This design was run with a modified .lib file in place of the original IHP SG13G2 PDK's. Gate delays, capacitances and power were changed (see the excerpt below), so these are not the results of the original IHP SG13G2. The PDK's .lef, .gds and wire RC files are unchanged.

File: src/rtl/db_event_arbiter.sv
// Round-robin arbiter that merges debounced tick pulses into one valid/ready event stream.
// Optional sticky per-channel overflow flags are built when DB_EVENT_ARB_OVF_EN is defined.
module db_event_arbiter #(
    parameter  int NUM_CH = 4,
    localparam int ID_W   = $clog2(NUM_CH)
) (
    input  logic              clk_i,
    input  logic              rst_ni,
    input  logic [NUM_CH-1:0] tick_i,
    input  logic              evt_ready_i,
`ifdef DB_EVENT_ARB_OVF_EN
    input  logic              ovf_clr_i,
    output logic [NUM_CH-1:0] ovf_o,
`endif
    output logic              evt_valid_o,
    output logic [ID_W-1:0]   evt_id_o,
    output logic [NUM_CH-1:0] evt_pend_o
);

    localparam int CW = ID_W + 1;

    typedef enum logic {IDLE, FULL} state_e;

    state_e            state_q, state_d;
    logic [NUM_CH-1:0] pend_q, pend_d, grant_oh;
    logic [ID_W-1:0]   last_q, last_d, id_q, id_d, rr_id;
    logic [CW-1:0]     cand;
    logic              rr_hit, slot_free;

    // Scan downward so the closest pending channel after last_q is the final one written.
    always_comb begin
        rr_hit = 1'b0;
        rr_id  = '0;
        cand   = '0;
        for (int i = NUM_CH; i >= 1; i--) begin
            cand = {1'b0, last_q} + CW'(i);
            if (cand >= CW'(NUM_CH)) cand = cand - CW'(NUM_CH);
            if (pend_q[cand[ID_W-1:0]]) begin
                rr_hit = 1'b1;
                rr_id  = cand[ID_W-1:0];
            end
        end
    end

    always_comb begin
        state_d   = state_q;
        id_d      = id_q;
        last_d    = last_q;
        grant_oh  = '0;
        slot_free = (state_q == IDLE) || evt_ready_i;
        if (slot_free) begin
            if (rr_hit) begin
                state_d         = FULL;
                id_d            = rr_id;
                last_d          = rr_id;
                grant_oh[rr_id] = 1'b1;
            end else begin
                state_d = IDLE;
            end
        end
        // A new tick wins over a same-edge grant so it is never lost.
        pend_d = (pend_q & ~grant_oh) | tick_i;
    end

    always_ff @(posedge clk_i or negedge rst_ni) begin
        if (!rst_ni) begin
            state_q <= IDLE;
            pend_q  <= '0;
            id_q    <= '0;
            last_q  <= ID_W'(NUM_CH - 1);
        end else begin
            state_q <= state_d;
            pend_q  <= pend_d;
            id_q    <= id_d;
            last_q  <= last_d;
        end
    end

    assign evt_valid_o = (state_q == FULL);
    assign evt_id_o    = id_q;
    assign evt_pend_o  = pend_q;

`ifdef DB_EVENT_ARB_OVF_EN
    logic [NUM_CH-1:0] ovf_q;

    always_ff @(posedge clk_i or negedge rst_ni) begin
        if (!rst_ni) begin
            ovf_q <= '0;
        end else begin
            ovf_q <= (ovf_clr_i ? '0 : ovf_q) | (tick_i & pend_q & ~grant_oh);
        end
    end

    assign ovf_o = ovf_q;
`endif

endmodule

File: config.mk
export PLATFORM = ihp-sg13g2
export DESIGN_NAME = db_event_arbiter
export DESIGN_NICKNAME = d
export VERILOG_FILES = /design/src/rtl/db_event_arbiter.sv
export SDC_FILE = /design/constraint.sdc
export NUM_CORES = 1
export LEC_CHECK = 0
export ABC_AREA = 1
export BUFFER_PORTS_ARGS = -buffer_cell sg13g2_buf_2
export CORE_AREA = 17 17 80 83
export CTS_BUF_LIST = sg13g2_buf_8 sg13g2_buf_16
export DETAILED_ROUTE_END_ITERATION = 8
export DIE_AREA = 0 0 97 100
export LIB_FILES = /design/modified/sg13g2_stdcell_typ_1p20V_25C.lib
export SETUP_SLACK_MARGIN = 0.5
export SLEW_MARGIN = 0
export SYNTH_ARGS = -nofsm -noshare
export SYNTH_HDL_FRONTEND = slang
export SYNTH_SLANG_ARGS = --single-unit
File: constraint.sdc
create_clock -name clk_i -period 0.8 [get_ports clk_i]
set_clock_uncertainty 0.15 [all_clocks]
set_input_delay 0 -clock clk_i [delete_from_list [all_inputs] [get_ports clk_i]]
set_output_delay 0 -clock clk_i [all_outputs]
set_load 0.03 [all_outputs]
File: ihp-sg13g2_excerpts/config.mk
# Some lines of ihp-sg13g2/config.mk
# A value set with ?= is a default, which the design's own settings replace.
export DONT_USE_CELLS += \
sg13g2_lgcp_1 \
sg13g2_sighold \
sg13g2_slgcp_1 \
sg13g2_dfrbp_2
export CORE_MARGIN ?= 17.5
export PLACE_DENSITY ?= 0.65
export MIN_ROUTING_LAYER    ?= Metal2
export MAX_ROUTING_LAYER    ?= Metal5
File: ihp-sg13g2_excerpts/tech.lef
# Some lines of ihp-sg13g2/lef/sg13g2_tech.lef
LAYER Metal2
  TYPE ROUTING ;
  DIRECTION VERTICAL ;
  PITCH 0.48 ;
  WIDTH 0.20 ;
END Metal2
LAYER Metal3
  TYPE ROUTING ;
  DIRECTION HORIZONTAL ;
  PITCH 0.42 ;
  WIDTH 0.20 ;
END Metal3
LAYER Metal4
  TYPE ROUTING ;
  DIRECTION VERTICAL ;
  PITCH 0.48 ;
  WIDTH 0.20 ;
END Metal4
LAYER Metal5
  TYPE ROUTING ;
  DIRECTION HORIZONTAL ;
  PITCH 0.42 ;
  WIDTH 0.20 ;
END Metal5
# Some lines of ihp-sg13g2/lef/sg13g2_stdcell.lef
SITE CoreSite
  CLASS CORE ;
  SIZE 0.48 BY 3.78 ;
END CoreSite
File: ihp-sg13g2_excerpts/setRC.tcl
# Some lines of ihp-sg13g2/setRC.tcl
# Resistance in kohm and capacitance in pF, per um of wire. Final timing uses extracted values instead.
set_layer_rc -layer Metal2 -resistance 2.53519E-03 -capacitance 1.69121E-04
set_layer_rc -layer Metal3 -resistance 1.54329E-03 -capacitance 1.82832E-04
set_layer_rc -layer Metal4 -resistance 6.31424E-04 -capacitance 1.66454E-04
set_layer_rc -layer Metal5 -resistance 6.84051E-04 -capacitance 8.57431E-05
set_wire_rc -signal -resistance 2.07259E-03 -capacitance 1.73072E-04
set_wire_rc -clock -resistance 2.48603E-03 -capacitance 1.44812E-04
File: ihp-sg13g2_excerpts/modified/cells.lib
/* modified .lib: these are not the original PDK's values */
/* Excerpt of the modified library that the flow read. It holds, for a selection of cell families,
   the type with the most total area after synthesis of run 1. It also covers part of the worst
   setup path after synthesis of run 1. Delay tables are given for some arcs of that path, cut to
   the rows and columns near its slews and loads. Further tables are examples, with their first few
   index points only. Other cells, attributes and tables are omitted. */
/* /design/modified/sg13g2_stdcell_typ_1p20V_25C.lib (modified) */
library (sg13g2_stdcell_typ_1p20V_25C) {
  delay_model : table_lookup;
  capacitive_load_unit (1,pf);
  leakage_power_unit : "1pW";
  time_unit : "1ns";
  voltage_unit : "1V";
  nom_voltage : 1.2;
  power_lut_template (POWER_7x7ds1) {
    variable_1 : input_transition_time;
    variable_2 : total_output_net_capacitance;
  }
  lu_table_template (TIMING_DELAY_7x7ds1) {
    variable_1 : input_net_transition;
    variable_2 : total_output_net_capacitance;
  }
  power_lut_template (passive_POWER_7x1ds1) {
    variable_1 : input_transition_time;
  }
  cell (sg13g2_a21oi_1) {
    area : 9.072;
    cell_leakage_power : 147.675;
    pin (Y) {
      direction : "output";
      function : "!((A1*A2)+B1)";
      timing () {
        related_pin : "A1";
        timing_sense : negative_unate;
        timing_type : combinational;
        cell_rise (TIMING_DELAY_7x7ds1) {
          index_1 ("0.0186, 0.0966, 0.174");
          index_2 ("0.001, 0.0234, 0.039");
          values ( \
            "0.0351826, 0.134027, 0.201552", \
            "0.0544859, 0.158371, 0.226214", \
            "0.0650524, 0.178839, 0.247545" \
          );
        }
      }
    }
    pin (A1) {
      direction : "input";
      capacitance : 0.00277281;
    }
    pin (A2) {
      direction : "input";
      capacitance : 0.00280553;
    }
    pin (B1) {
      direction : "input";
      capacitance : 0.00264803;
    }
  }
  cell (sg13g2_buf_16) {
    area : 45.36;
    cell_leakage_power : 2216.62;
    pin (X) {
      direction : "output";
      function : "A";
      timing () {
        related_pin : "A";
        timing_sense : positive_unate;
        timing_type : combinational;
        cell_rise (TIMING_DELAY_7x7ds1) {
          index_1 ("0.0186, 0.0966");
          index_2 ("0.001, 0.3744");
          values ( \
            "0.0509323, 0.118247", \
            "0.0851851, 0.153586" \
          );
        }
      }
    }
    pin (A) {
      direction : "input";
      capacitance : 0.0155154;
    }
  }
  cell (sg13g2_dfrbpq_1) {
    area : 48.9888;
    cell_leakage_power : 627.935;
    pin (Q) {
      direction : "output";
      function : "IQ";
      timing () {
        related_pin : "CLK";
        timing_sense : non_unate;
        timing_type : rising_edge;
        cell_rise (TIMING_DELAY_7x7ds1) {
          index_1 ("0.0186, 0.0966, 0.174");
          index_2 ("0.039, 0.0648");
          values ( \
            "0.161572, 0.205413", \
            "0.184912, 0.228534", \
            "0.200489, 0.244105" \
          );
        }
      }
    }
    pin (CLK) {
      direction : "input";
      capacitance : 0.00279738;
      internal_power () {
        rise_power (passive_POWER_7x1ds1) {
          index_1 ("0.0186, 0.0966");
          values ( \
            "0.0135876, 0.0131124" \
          );
        }
      }
    }
    pin (D) {
      direction : "input";
      capacitance : 0.00143382;
    }
    pin (RESET_B) {
      direction : "input";
      capacitance : 0.00513753;
    }
    ff (IQ,IQN) {
      clear : "RESET_B'";
      clocked_on : "CLK";
      next_state : "D";
    }
  }
  cell (sg13g2_inv_1) {
    area : 5.4432;
    cell_leakage_power : 97.655;
    pin (Y) {
      direction : "output";
      function : "!(A)";
      timing () {
        related_pin : "A";
        timing_sense : negative_unate;
        timing_type : combinational;
        cell_fall (TIMING_DELAY_7x7ds1) {
          index_1 ("0.0966, 0.174");
          index_2 ("0.001, 0.0234, 0.039");
          values ( \
            "0.0333347, 0.098994, 0.130605", \
            "0.0423417, 0.127592, 0.164784" \
          );
        }
      }
    }
    pin (A) {
      direction : "input";
      capacitance : 0.00223661;
    }
  }
  cell (sg13g2_nand2_1) {
    area : 7.2576;
    cell_leakage_power : 144.617;
    pin (Y) {
      direction : "output";
      function : "!(A*B)";
      internal_power () {
        related_pin : "B";
        rise_power (POWER_7x7ds1) {
          index_1 ("0.0186, 0.0966");
          index_2 ("0.001, 0.0234");
          values ( \
            "0.00145779, 0.00156805", \
            "0.00134379, 0.00146632" \
          );
        }
      }
    }
    pin (A) {
      direction : "input";
      capacitance : 0.00294365;
    }
    pin (B) {
      direction : "input";
      capacitance : 0.00303768;
    }
  }
  cell (sg13g2_nand2_2) {
    area : 10.8864;
    pin (Y) {
      direction : "output";
      function : "!(A*B)";
      timing () {
        related_pin : "B";
        timing_sense : negative_unate;
        timing_type : combinational;
        cell_rise (TIMING_DELAY_7x7ds1) {
          index_1 ("0.0186, 0.0966");
          index_2 ("0.001, 0.0468");
          values ( \
            "0.0140292, 0.0514851", \
            "0.0278004, 0.0760973" \
          );
        }
      }
    }
    pin (A) {
      direction : "input";
      capacitance : 0.00570345;
    }
    pin (B) {
      direction : "input";
      capacitance : 0.00582739;
    }
  }
  cell (sg13g2_nor2_2) {
    area : 10.8864;
    cell_leakage_power : 311.819;
    pin (Y) {
      direction : "output";
      function : "!(A+B)";
      timing () {
        related_pin : "A";
        timing_sense : negative_unate;
        timing_type : combinational;
        cell_fall (TIMING_DELAY_7x7ds1) {
          index_1 ("0.0186, 0.0966");
          index_2 ("0.001, 0.0234");
          values ( \
            "0.0141869, 0.0304901", \
            "0.0293339, 0.0551796" \
          );
        }
      }
      internal_power () {
        related_pin : "B";
        rise_power (POWER_7x7ds1) {
          index_1 ("0.0186, 0.0966");
          index_2 ("0.001, 0.0234");
          values ( \
            "0.00426589, 0.00507726", \
            "0.00421742, 0.00450635" \
          );
        }
      }
    }
    pin (A) {
      direction : "input";
      capacitance : 0.00533905;
    }
    pin (B) {
      direction : "input";
      capacitance : 0.00515597;
    }
  }
  cell (sg13g2_o21ai_1) {
    area : 9.072;
    cell_leakage_power : 221.62;
    pin (Y) {
      direction : "output";
      function : "!((A1+A2)*B1)";
      timing () {
        related_pin : "A1";
        timing_sense : negative_unate;
        timing_type : combinational;
        cell_rise (TIMING_DELAY_7x7ds1) {
          index_1 ("0.0186, 0.0966");
          index_2 ("0.001, 0.0234, 0.039");
          values ( \
            "0.0601573, 0.201264, 0.297886", \
            "0.0858135, 0.230429, 0.327305" \
          );
        }
      }
    }
    pin (A1) {
      direction : "input";
      capacitance : 0.0030344;
    }
    pin (A2) {
      direction : "input";
      capacitance : 0.00300654;
    }
    pin (B1) {
      direction : "input";
      capacitance : 0.00288867;
    }
  }
}
Results with the modified .lib:
# After elaboration in Yosys (flattened, before gate mapping)
# Index checks and enable logic that the tools add are counted.
dict set report classes {
  bitwise_logic 4
  magnitude_cmp 10
  reduce_logical 3
  addsub 8
  mux 25
}
# op n
set ops {}
lappend ops {{two-way mux 2 bit} 8}
lappend ops {{< comparator 2 x 3 -> 1 bit, second input constant} 5}
lappend ops {{>= comparator 3 bit, second input constant} 4}
lappend ops {{two-way mux 1 bit} 10}
lappend ops {{binary-select mux 1 bit (select 2 bit)} 4}
lappend ops {{two-way mux 4 bit} 2}
lappend ops {{subtractor 2 x 1 -> 2 bit, second input constant} 4}
lappend ops {{adder 2 x 2 -> 3 bit, second input constant} 2}
lappend ops {{AND 4 bit} 1}
lappend ops {{inverter 4 bit} 1}
lappend ops {{OR 4 bit} 1}
lappend ops {{adder 2 x 1 -> 3 bit, second input constant} 1}
lappend ops {{adder 2 x 3 -> 3 bit, second input constant} 1}
lappend ops {{demux 1 bit (select 2 bit)} 1}
lappend ops {{>= comparator 2 x 1 -> 1 bit, second input constant} 1}
lappend ops {{AND reduction 2 bit} 1}
lappend ops {{logical AND 1 bit} 1}
lappend ops {{logical OR 1 bit} 1}
lappend ops {{inverter 1 bit} 1}
dict set report totals {
  regBits 9
  input_bits 7
  wordCells 54
}

# Depth between registers and ports, before layout
# Gate-level depths: netlist of run 1.
dict set report depth {
  ltp_word 18
  ltp_mapped 13
}

# Worst setup path before layout of run 1
# No wires, ideal clock.
dict set report synth_timing {
  path_type {reg-to-reg}
  from {register pend_q[1], in the netlist evt_pend_o[1]}
  to {register pend_q[0], in the netlist evt_pend_o[0]}
  setup_time_ns 0.070
  t_arrival_ns 0.478
  period_less_slack_ns 0.698
  path_slack_ns 0.102
  n_path_buf 0
  path_stages_with_launch 12
  path_cell_list {dfrbpq_1 inv_1 nand2_1 nand2_2 nor2_2 nor2_2 nand2_2 nand3_1 nand2_2 nand3_1 nand2_1 nand2_1}
}
dict set report synth_between {
  elab_chain_cells 15
}
# item line_no
set synth_lines {}
lappend synth_lines {{from (decl)} 25} ;# logic [NUM_CH-1:0] pend_q, pend_d, grant_oh;
lappend synth_lines {{from (signal assigned)} 73} ;# pend_q <= pend_d;
lappend synth_lines {{binary-select mux 1 bit (select 2 bit)} 38} ;# if (pend_q[cand[ID_W-1:0]]) begin
lappend synth_lines {{two-way mux 1 bit (implied by the code)} 38}
lappend synth_lines {{two-way mux 2 bit (4 in series)} 38}
lappend synth_lines {{< comparator 2 x 3 -> 1 bit (implied by the code) or >= comparator 2 x 1 -> 1 bit (tied branches)} 56} ;# grant_oh[rr_id] = 1'b1;
lappend synth_lines {{logical AND 1 bit (implied by the code)} 56}
lappend synth_lines {{two-way mux 1 bit (implied by the code)} 56}
lappend synth_lines {{demux 1 bit (select 2 bit)} 56}
lappend synth_lines {{two-way mux 4 bit (*)} 52} ;# if (rr_hit) begin
lappend synth_lines {{two-way mux 4 bit (*)} 51} ;# if (slot_free) begin
lappend synth_lines {{inverter 4 bit (*)} 62} ;# pend_d = (pend_q & ~grant_oh) | tick_i;
lappend synth_lines {{AND 4 bit (*)} 62}
lappend synth_lines {{OR 4 bit (*)} 62}
lappend synth_lines {{via pend_d[0]} 25}
# The timed path passes the listed nets; every way through them passes the cells marked *. The select of a mux whose other input is x is not followed.
# A chain may end at the register's enable or synchronous reset.

# Worst setup path in the final report of run 1
dict set report layout_timing {
  from {register last_q[0]}
  to {register id_q[1], in the netlist evt_id_o[1]}
}
dict set report layout_between {
  elab_chain_cells 10
}
# item line_no
set layout_lines {}
lappend layout_lines {{from (decl)} 26} ;# logic [ID_W-1:0] last_q, last_d, id_q, id_d, rr_id;
lappend layout_lines {{from (signal assigned)} 70} ;# last_q <= ID_W'(NUM_CH - 1);
lappend layout_lines {{from (signal assigned)} 75} ;# last_q <= last_d;
lappend layout_lines {{adder 2 x 3 -> 3 bit} 36} ;# cand = {1'b0, last_q} + CW'(i);
lappend layout_lines {{>= comparator 3 bit or subtractor 2 x 1 -> 2 bit (tied branches)} 37} ;# if (cand >= CW'(NUM_CH)) cand = cand - CW'(NUM_CH);
lappend layout_lines {{two-way mux 2 bit} 37}
lappend layout_lines {{binary-select mux 1 bit (select 2 bit)} 38}
lappend layout_lines {{two-way mux 1 bit (implied by the code)} 38}
lappend layout_lines {{two-way mux 1 bit (4 in series)} 38}
lappend layout_lines {{AND reduction 2 bit (no line)} n/a}
lappend layout_lines {{to (signal assigned)} 74} ;# id_q <= id_d;
lappend layout_lines {{to (decl)} 26}
# Parallel ways exist; a longest one is shown, timed or not. The select of a mux whose other input is x is not followed.

# Cells and area after synthesis of run 1, for the excerpt's cell types
# cell n area_um2
set synth_cell_usage {}
lappend synth_cell_usage {dfrbpq_1 9 440.9}
lappend synth_cell_usage {nand2_1 25 181.4}
lappend synth_cell_usage {nand2_2 11 119.8}
lappend synth_cell_usage {nor2_2 9 98.0}
lappend synth_cell_usage {inv_1 11 59.9}
lappend synth_cell_usage {buf_16 1 45.4}
lappend synth_cell_usage {a21oi_1 2 18.1}
lappend synth_cell_usage {o21ai_1 1 9.1}
lappend synth_cell_usage {{other types (9)} 22 206.8}
lappend synth_cell_usage {{all cells} 91 1179.4}

# Slew, load and delay along the worst setup path after synthesis of run 1
# No wires, ideal clock.
dict set report synth_launch {
  path_type {reg-to-reg}
  launch_clock_arrival_ns 0.0000
}
# cell pins edges in_slew_ns fanout load_cap_pF arc_delay_ns t_out_ns
set synth_arcs {}
lappend synth_arcs {dfrbpq_1 CLK->Q rise->rise 0.0000 5 0.0418 0.1607 0.1607}
lappend synth_arcs {inv_1 A->Y rise->fall 0.1077 1 0.0029 0.0404 0.2011}
lappend synth_arcs {nand2_1 A->Y fall->rise 0.0270 1 0.0061 0.0228 0.2240}
lappend synth_arcs {nand2_2 B->Y rise->fall 0.0218 2 0.0110 0.0321 0.2561}
lappend synth_arcs {nor2_2 A->Y fall->rise 0.0257 3 0.0103 0.0418 0.2979}
lappend synth_arcs {nor2_2 A->Y rise->fall 0.0363 1 0.0056 0.0214 0.3193}
lappend synth_arcs {nand2_2 A->Y fall->rise 0.0140 3 0.0118 0.0197 0.3390}
lappend synth_arcs {nand3_1 A->Y rise->fall 0.0218 1 0.0056 0.0416 0.3806}
lappend synth_arcs {nand2_2 B->Y fall->rise 0.0423 4 0.0119 0.0279 0.4084}
lappend synth_arcs {nand3_1 A->Y rise->fall 0.0236 1 0.0029 0.0326 0.4411}
lappend synth_arcs {nand2_1 A->Y fall->rise 0.0294 1 0.0030 0.0180 0.4591}
lappend synth_arcs {nand2_1 A->Y rise->fall 0.0211 1 0.0014 0.0187 0.4777}
dict set report synth_path_end {
  t_arrival_ns 0.4777
  t_required_ns 0.5798
  path_slack_ns 0.1021
}

Results with the modified .lib:
==> summary.md, run 1 <==
| Metric | Value |
|---|---|
| Crit-path cells | buf_8 > nand2_1 > nand2_2 > nor2_2 > buf_2 > nand2b_2 > nor2_2 > a21o_1 |
| Register area share after synthesis | 37.4% |
| ANT nets after route | 0 |
| Reported max-cap violation count | 0 |
| Hold WC Path Type | in -> reg |
| Crit path capture type | register |
| Most common cell on crit path | nor2_2 |
| Die Wd | 97 um |
| Max-fanout violation count | 0 |
| Multi-input logic area | 622 um^2 |
| Vias in the first global route | 641 |
| Vias | 612 |
| Setup Total Neg Slack | 0 ns |
| RD Place Congestion | 0.479 |
| Status | finished, violations left |
| Clock sinks | 9 |
| Clock-pin slew on the worst setup and hold paths | 0.02 ns |
| First-pass GRT wire length | 3640 um |
| Core area | 0.00377 mm^2 |
| Row cnt | 16 |
| WP buf/inv | 2 |
| Largest net degree at the start of global routing | 9 |
| Post-DP HPWL | 1680 um |
| Mapped Nets | 98 |
| Failing checks | hold timing |
| Fin. max-slew vios | 0 |
| Worst path slowest cell | dfrbpq_2 |
| DRT Pass-1 Iters | 4 |
| Storage cell area | 455 um^2 |
| Post-synthesis compound-gate area fraction | 3.38% |
| Ys flop type | dfrbpq_1 |
| Longest Clk Path Bufs | 2 |
| Max_slew headroom | 96.2% |
| I/O pins | 14 |
| Period utilization | 95.4% |
| Xor/xnor share of the synthesized area | 0% |
| Congestion Overflow GR | 0 |
| CTS tree | built |
| Critical path fanouts, max | 8 |
| Initial Util | 31.2% |
| Netlist cell types | 17 |
| DRC | 0 |
| FILL cells | 242 |
| CP Launch Type | register |
| Iter 0 DRT Violations | 32 |
| Diode count | 0 |
| Fin. Hold Viols | 18 |
| Cell family contributing the most delay on the critical path | simple AND/OR/NAND/NOR gates |
| Share of layout cells above drive strength 1 | 54.3% |
| Arrival time of the worst setup path | 0.65 ns |
| Area Growth Syn to Fin | 39.1% |
| Setup violators final | 0 |
| WL per Instance | 19.3 um |
| Clock Latency Late Sink | 0.11 ns |
| Post-synthesis mux area share | 0% |
| PortBufs | 13 |
| Largest family of logic cells by synthesized area | simple AND/OR/NAND/NOR gates |
| Well-tap cell count | 0 |
| Initial antenna violation count | 0 |
| Simple-gate share of the synthesized area | 48.2% |
| RSZ-0062 raised after global routing | yes |
| Slew @ Worst Pin | 0.0955 ns |
| Crit Path Class | reg -> reg |
| Die Footprint | 0.00970 mm^2 |
| FF+latch count, synth | 9 |
| Post-Syn Instances | 91 |
| Die Ht | 100 um |
| Fmax | 1.31 GHz |
| CP peak stage delay | 0.13 ns |
| Tmin final | 0.763 ns |
| Ys Warns | 1 |
| Vias/cell | 5.28 |
| Post-Syn Area | 0.00118 mm^2 |
| H-tree Lvls | 1 |
| Hold slack | -0.145 ns |
| TritonCTS buffer count | 3 |
| Layout Nets | 124 |
| Overall global routing resource usage | 3.58% |
| Mean Syn Cell Area | 13.0 um^2 |
| CP required | 0.69 ns |
| Drt total wl | 2240 um |
| Root Driver | buf_8 |
-- flip-flops by register name, summed over array words and instances (netlist names) --
register	cells
last_q	2
evt_valid_o	1
evt_pend_o	4
evt_id_o	2
-- path summary, 6_finish.rpt --
kind                                from  slack, ns            end  cells after the start
max reg2reg                    last_q[0]       0.04    evt_id_o[1]                      8
min in group asynchronous         rst_ni      -0.10    evt_id_o[0]                      1
max                            last_q[0]       0.04    evt_id_o[1]                      8
min reg2reg                evt_pend_o[0]       0.03  evt_pend_o[0]                      2
max in group asynchronous         rst_ni       0.52      last_q[1]                      2
min                            tick_i[3]      -0.15  evt_pend_o[3]                      3
-- logic make-up (layout without fill, tap and decap cells) --
logic type / count (synthesis) / in the layout
and+or+nand+nor: 63 / 63
DFF: 9 / 9
AOI/OAI and AO/OA: 4 / 4
buffers and inverters: 15 / 40
-- worst register-to-register path: cells and delay by family, from the launching register on --
kind                   cells  stage delay [ns]
AND/OR/NAND/NOR            5             0.18
buffers and inverters      2             0.14
flip-flops                 1             0.13
AO/OA/AOI/OAI              1             0.08
-- timing repair --
action / 4_1_cts / 5_1_grt
gates cloned: 0 / 0
endpoints found under the hold margin: 18 / 18
endpoints found under the setup margin: 20 / 16
pin swaps: 9 / 3
setup buffers: 5 / 0
gates resized for setup: 28 / 7
-- synth_stat cells (2+ instances only) --
cell / n / share of area (%)
nor2_2: 9 / 8.3
nand2_1: 25 / 15
nand3_1: 5 / 3.8
a21oi_1: 2 / 1.5
nand2b_1: 2 / 1.5
inv_2: 2 / 1.2
nand2b_2: 2 / 2.5
inv_1: 11 / 5.1
dfrbpq_1: 9 / 37
nor2b_1: 3 / 2.3
nor2_1: 5 / 3.1
nand2_2: 11 / 10
-- metal layers --
layer | up-vias | track usage, % | wire length, um
Metal1 | 328 | - | -
Metal4 | 0 | 0 | 69
Metal2 | 273 | 10.3 | 1320
Metal3 | 11 | 4.86 | 858
Metal5 | - | 0 | 0
-- metrics by stage --
stage / cells / worst slack (ns) / hold WS, ns / instance area (um^2) / utilization, %
4_1_cts: 116 / 0.0508 / -0.149 / 1580 / 41.9
3_3_place_gp: 107 / 0.0457 / -0.0338 / 1300 / 34.3
3_5_place_dp: 107 / 0.0448 / -0.0323 / 1300 / 34.3
6_report: 116 / 0.0369 / -0.145 / 1640 / 43.5
2_1_floorplan: 91 / 0.112 / -0.0908 / 1190 / -
5_1_grt: 116 / 0.00101 / -0.145 / 1640 / 43.5
-- area by class of cell --
type                            instances  area share, %
Clock inverter                          1          0.332
Multi-Input combinational cell         67           37.9
Clock buffer                            3           4.31
Sequential cell                         9           27.8
Inverter                               14           5.42
Timing Repair Buffer                   22           24.2
-- placed cells by master (no fill, tap or decap) --
master | Yosys | layout
a21o_1 | 1 | 1
a21oi_1 | 2 | 2
buf_1 | 0 | 2
buf_16 | 1 | 1
buf_2 | 0 | 7
buf_4 | 0 | 1
buf_8 | 0 | 14
dfrbpq_1 | 9 | 1
dfrbpq_2 | 0 | 8
inv_1 | 11 | 10
inv_2 | 2 | 4
inv_4 | 1 | 1
nand2_1 | 25 | 21
nand2_2 | 11 | 15
nand2b_1 | 2 | 2
nand2b_2 | 2 | 2
nand3_1 | 5 | 5
nor2_1 | 5 | 5
nor2_2 | 9 | 9
nor2b_1 | 3 | 3
nor2b_2 | 1 | 1
o21ai_1 | 1 | 1
Power of run 1 is not shown: default switching activity piles up to over one toggle a cycle in this logic, so the estimate is an artifact.
==> run 2, diff against run 1 <==
clock period = 0.94 ns   (was 0.8 ns; I/O delays follow)
Results with the modified .lib:
==> run 2 against run 1 <==
Compared with the run above: the run still ends with hold timing unresolved; via count shrank 9.2%; utilization shrank 2.6 points; clock-buffer cell count is the same; routed wire length shrank 13%; sequential share of layout area grew 1.7 points; setup slack gained 0.17 ns; design area shrank 6.1%; highest routed layer unchanged; register-to-register slack gained 0.17 ns; global-route usage shrank 0.37 points; non-clock buffer count shrank 1; cell count shrank 0.86%; first-iteration DRC count grew 9.4%.
==> summary.md, run 2 (synthesized netlist as in run 1, its figures left out) <==
| Metric | Value |
|---|---|
| Status | finished, violations left (unchanged) |
| Failing checks | hold timing (unchanged) |
| Worst Hold Launch | tick_i[1] (was tick_i[3]) |
| Hold slack | -0.145 ns (about the same) |
| Diode count | 0 (unchanged) |
| Hold WC Path Type | in -> reg (unchanged) |
| Layout Nets | 123 (was 124) |
| Arrival time of the worst setup path | 0.63 ns (was 0.65 ns) |
| Setup Total Neg Slack | 0 ns (unchanged) |
| Post-DP HPWL | 1570 um (was 1680 um) |
| Iter 0 DRT Violations | 35 (was 32) |
| Fin. max-slew vios | 0 (unchanged) |
| ANT nets after route | 0 (unchanged) |
| Vias/cell | 4.83 (was 5.28) |
| Well-tap cell count | 0 (unchanged) |
| RSZ-0062 raised after global routing | yes (unchanged) |
| Fin. Hold Viols | 12 (was 18) |
| R2R cell count | 13 (was 8) |
| Slew @ Worst Pin | 0.157 ns (was 0.0955 ns) |
| Min-Delay Path Depth | 3 (unchanged) |
| Routed wl Metal3 | 783 um (was 858 um) |
| Clock Latency Late Sink | 0.11 ns (about the same) |
| Longest Clk Path Bufs | 2 (unchanged) |
| Reported max-cap violation count | 0 (unchanged) |
| Fmax | 1.36 GHz (was 1.31 GHz) |
| CTS tree | built (unchanged) |
| Clock-pin slew on the worst setup and hold paths | 0.02 ns (about the same) |
| Root Driver | buf_8 (unchanged) |
| Row cnt | 16 (unchanged) |
| Critical path fanouts, max | 7 (was 8) |
| Area Growth Syn to Fin | 30.6% (was 39.1%) |
| Vias | 556 (was 612) |
| Congestion Overflow GR | 0 (unchanged) |
| Overall global routing resource usage | 3.21% (was 3.58%) |
| Setup violators final | 0 (unchanged) |
| TritonCTS buffer count | 3 (unchanged) |
| RR Endpoint | evt_pend_o[0] (was evt_id_o[1]) |
| Metal2 Routed Length | 1100 um (was 1320 um) |
| Commonest non-fill, non-tap cell in the layout | nand2_1 (unchanged) |
| WL per Instance | 16.9 um (was 19.3 um) |
| DRC | 0 (unchanged) |
| Metal4 WL | 60 um (was 69 um) |
| Initial Util | 31.2% (unchanged) |
| DRT Pass-1 Iters | 4 (unchanged) |
| Hold endpoint | evt_pend_o[1] (was evt_pend_o[3]) |
| Top layer reached by signal wires | Metal4 (unchanged) |
| Max-fanout violation count | 0 (unchanged) |
| First-pass GRT wire length | 3310 um (was 3640 um) |
| Tmin final | 0.736 ns (was 0.763 ns) |
| H-tree Lvls | 1 (unchanged) |
| I/O pins | 14 (unchanged) |
| Max reg flops | 4 (unchanged) |
| Drt total wl | 1950 um (was 2240 um) |
| Die Ht | 100 um (unchanged) |
| Share of layout cells above drive strength 1 | 47.0% (was 54.3%) |
| R2R Setup Slk | 0.20 ns (was 0.04 ns) |
| Crit Path Class | reg -> reg (unchanged) |
| RD Place Congestion | 0.477 (was 0.479) |
| PortBufs | 13 (unchanged) |
| Worst r2r src | last_q[0] (unchanged) |
| CP Launch Type | register (unchanged) |
| Initial antenna violation count | 0 (unchanged) |
| CP required | 0.83 ns (was 0.69 ns) |
| Die Wd | 97 um (unchanged) |
| Most frequent cells in the layout | nand2_1 (24), nand2_2 (12), buf_8 (12) (was nand2_1 (21), nand2_2 (15), buf_8 (14)) |
| Core area | 0.00377 mm^2 (unchanged) |
| Clock sinks | 9 (unchanged) |
| Period utilization | 78.3% (was 95.4%) |
| Max_slew headroom | 93.7% (was 96.2%) |
| Die Footprint | 0.00970 mm^2 (unchanged) |
| Largest net degree at the start of global routing | 8 (was 9) |
| Vias in the first global route | 607 (was 641) |
| Crit path capture type | register (unchanged) |
[run 2: changes by cell type in the layout (fill, tap and decap cells not counted), sizes merged]
cell | before | now
buf | 25 | 24
[run 2: through the flow]
step | utilization, % | cell area, um^2 | hold slack [ns] | worst slack (ns) | cells
after floorplan | - | 1190 | -0.0908 | 0.252 | 91
after global placement | 33.9 | 1280 | -0.0346 | 0.181 | 105
after detailed placement | 33.9 | 1280 | -0.0325 | 0.162 | 105
after CTS | 39.5 | 1490 | -0.148 | 0.203 | 113
after global routing | 40.8 | 1540 | -0.147 | 0.148 | 115
final | 40.8 | 1540 | -0.145 | 0.204 | 115
[run 2: timing repair]
item / 4_1_cts / 5_1_grt
resized for setup: 16 / 6
setup endpoints to repair: 16 / 16
pin swaps: 1 / 0
endpoints found under the hold margin: 12 / 12
setup buffers: 4 / 2
[run 2: worst max path at each step]
stage / endpoint / startpoint / slack, ns / cells past startpoint
final: evt_pend_o[0] / last_q[0] / 0.20 / 13
after global routing: evt_pend_o[0] / last_q[0] / 0.15 / 13
after CTS: evt_pend_o[0] / last_q[0] / 0.20 / 13
after detailed placement: evt_pend_o[0] / last_q[0] / 0.16 / 13
after global placement: evt_pend_o[1] / last_q[0] / 0.18 / 13
after floorplan: evt_pend_o[0] / last_q[0] / 0.25 / 13
[run 2: critical path, stage by stage, from the launching register on]
cell and delay [ns]:
dfrbpq_2 0.12, buf_8 0.07, nand2_2 0.02, inv_4 0.02
nor2_2 0.05, nor2_2 0.02, nor2_2 0.03, nand2_2 0.04
nand2_2 0.02, nand2_2 0.02, nand2_2 0.02, nand3_1 0.04
nand2_1 0.02, nand2_1 0.02
[run 2: final cells by class]
type,instances,area [um^2]
Timing Repair Buffer,21,312
Inverter,14,87.1
Multi-Input combinational cell,67,611
Clock inverter,1,5.44
Clock buffer,3,70.8
Fill cell,242,2230
Sequential cell,9,454
[run 2: routing by layer]
metal | global-route usage, % | up-vias
Metal3 | 4.63 | 9
Metal4 | 0.107 | 0
Metal1 | - | 325
Metal5 | 0 | -
Metal2 | 8.74 | 222
Power of run 2 is left out for the same reason.
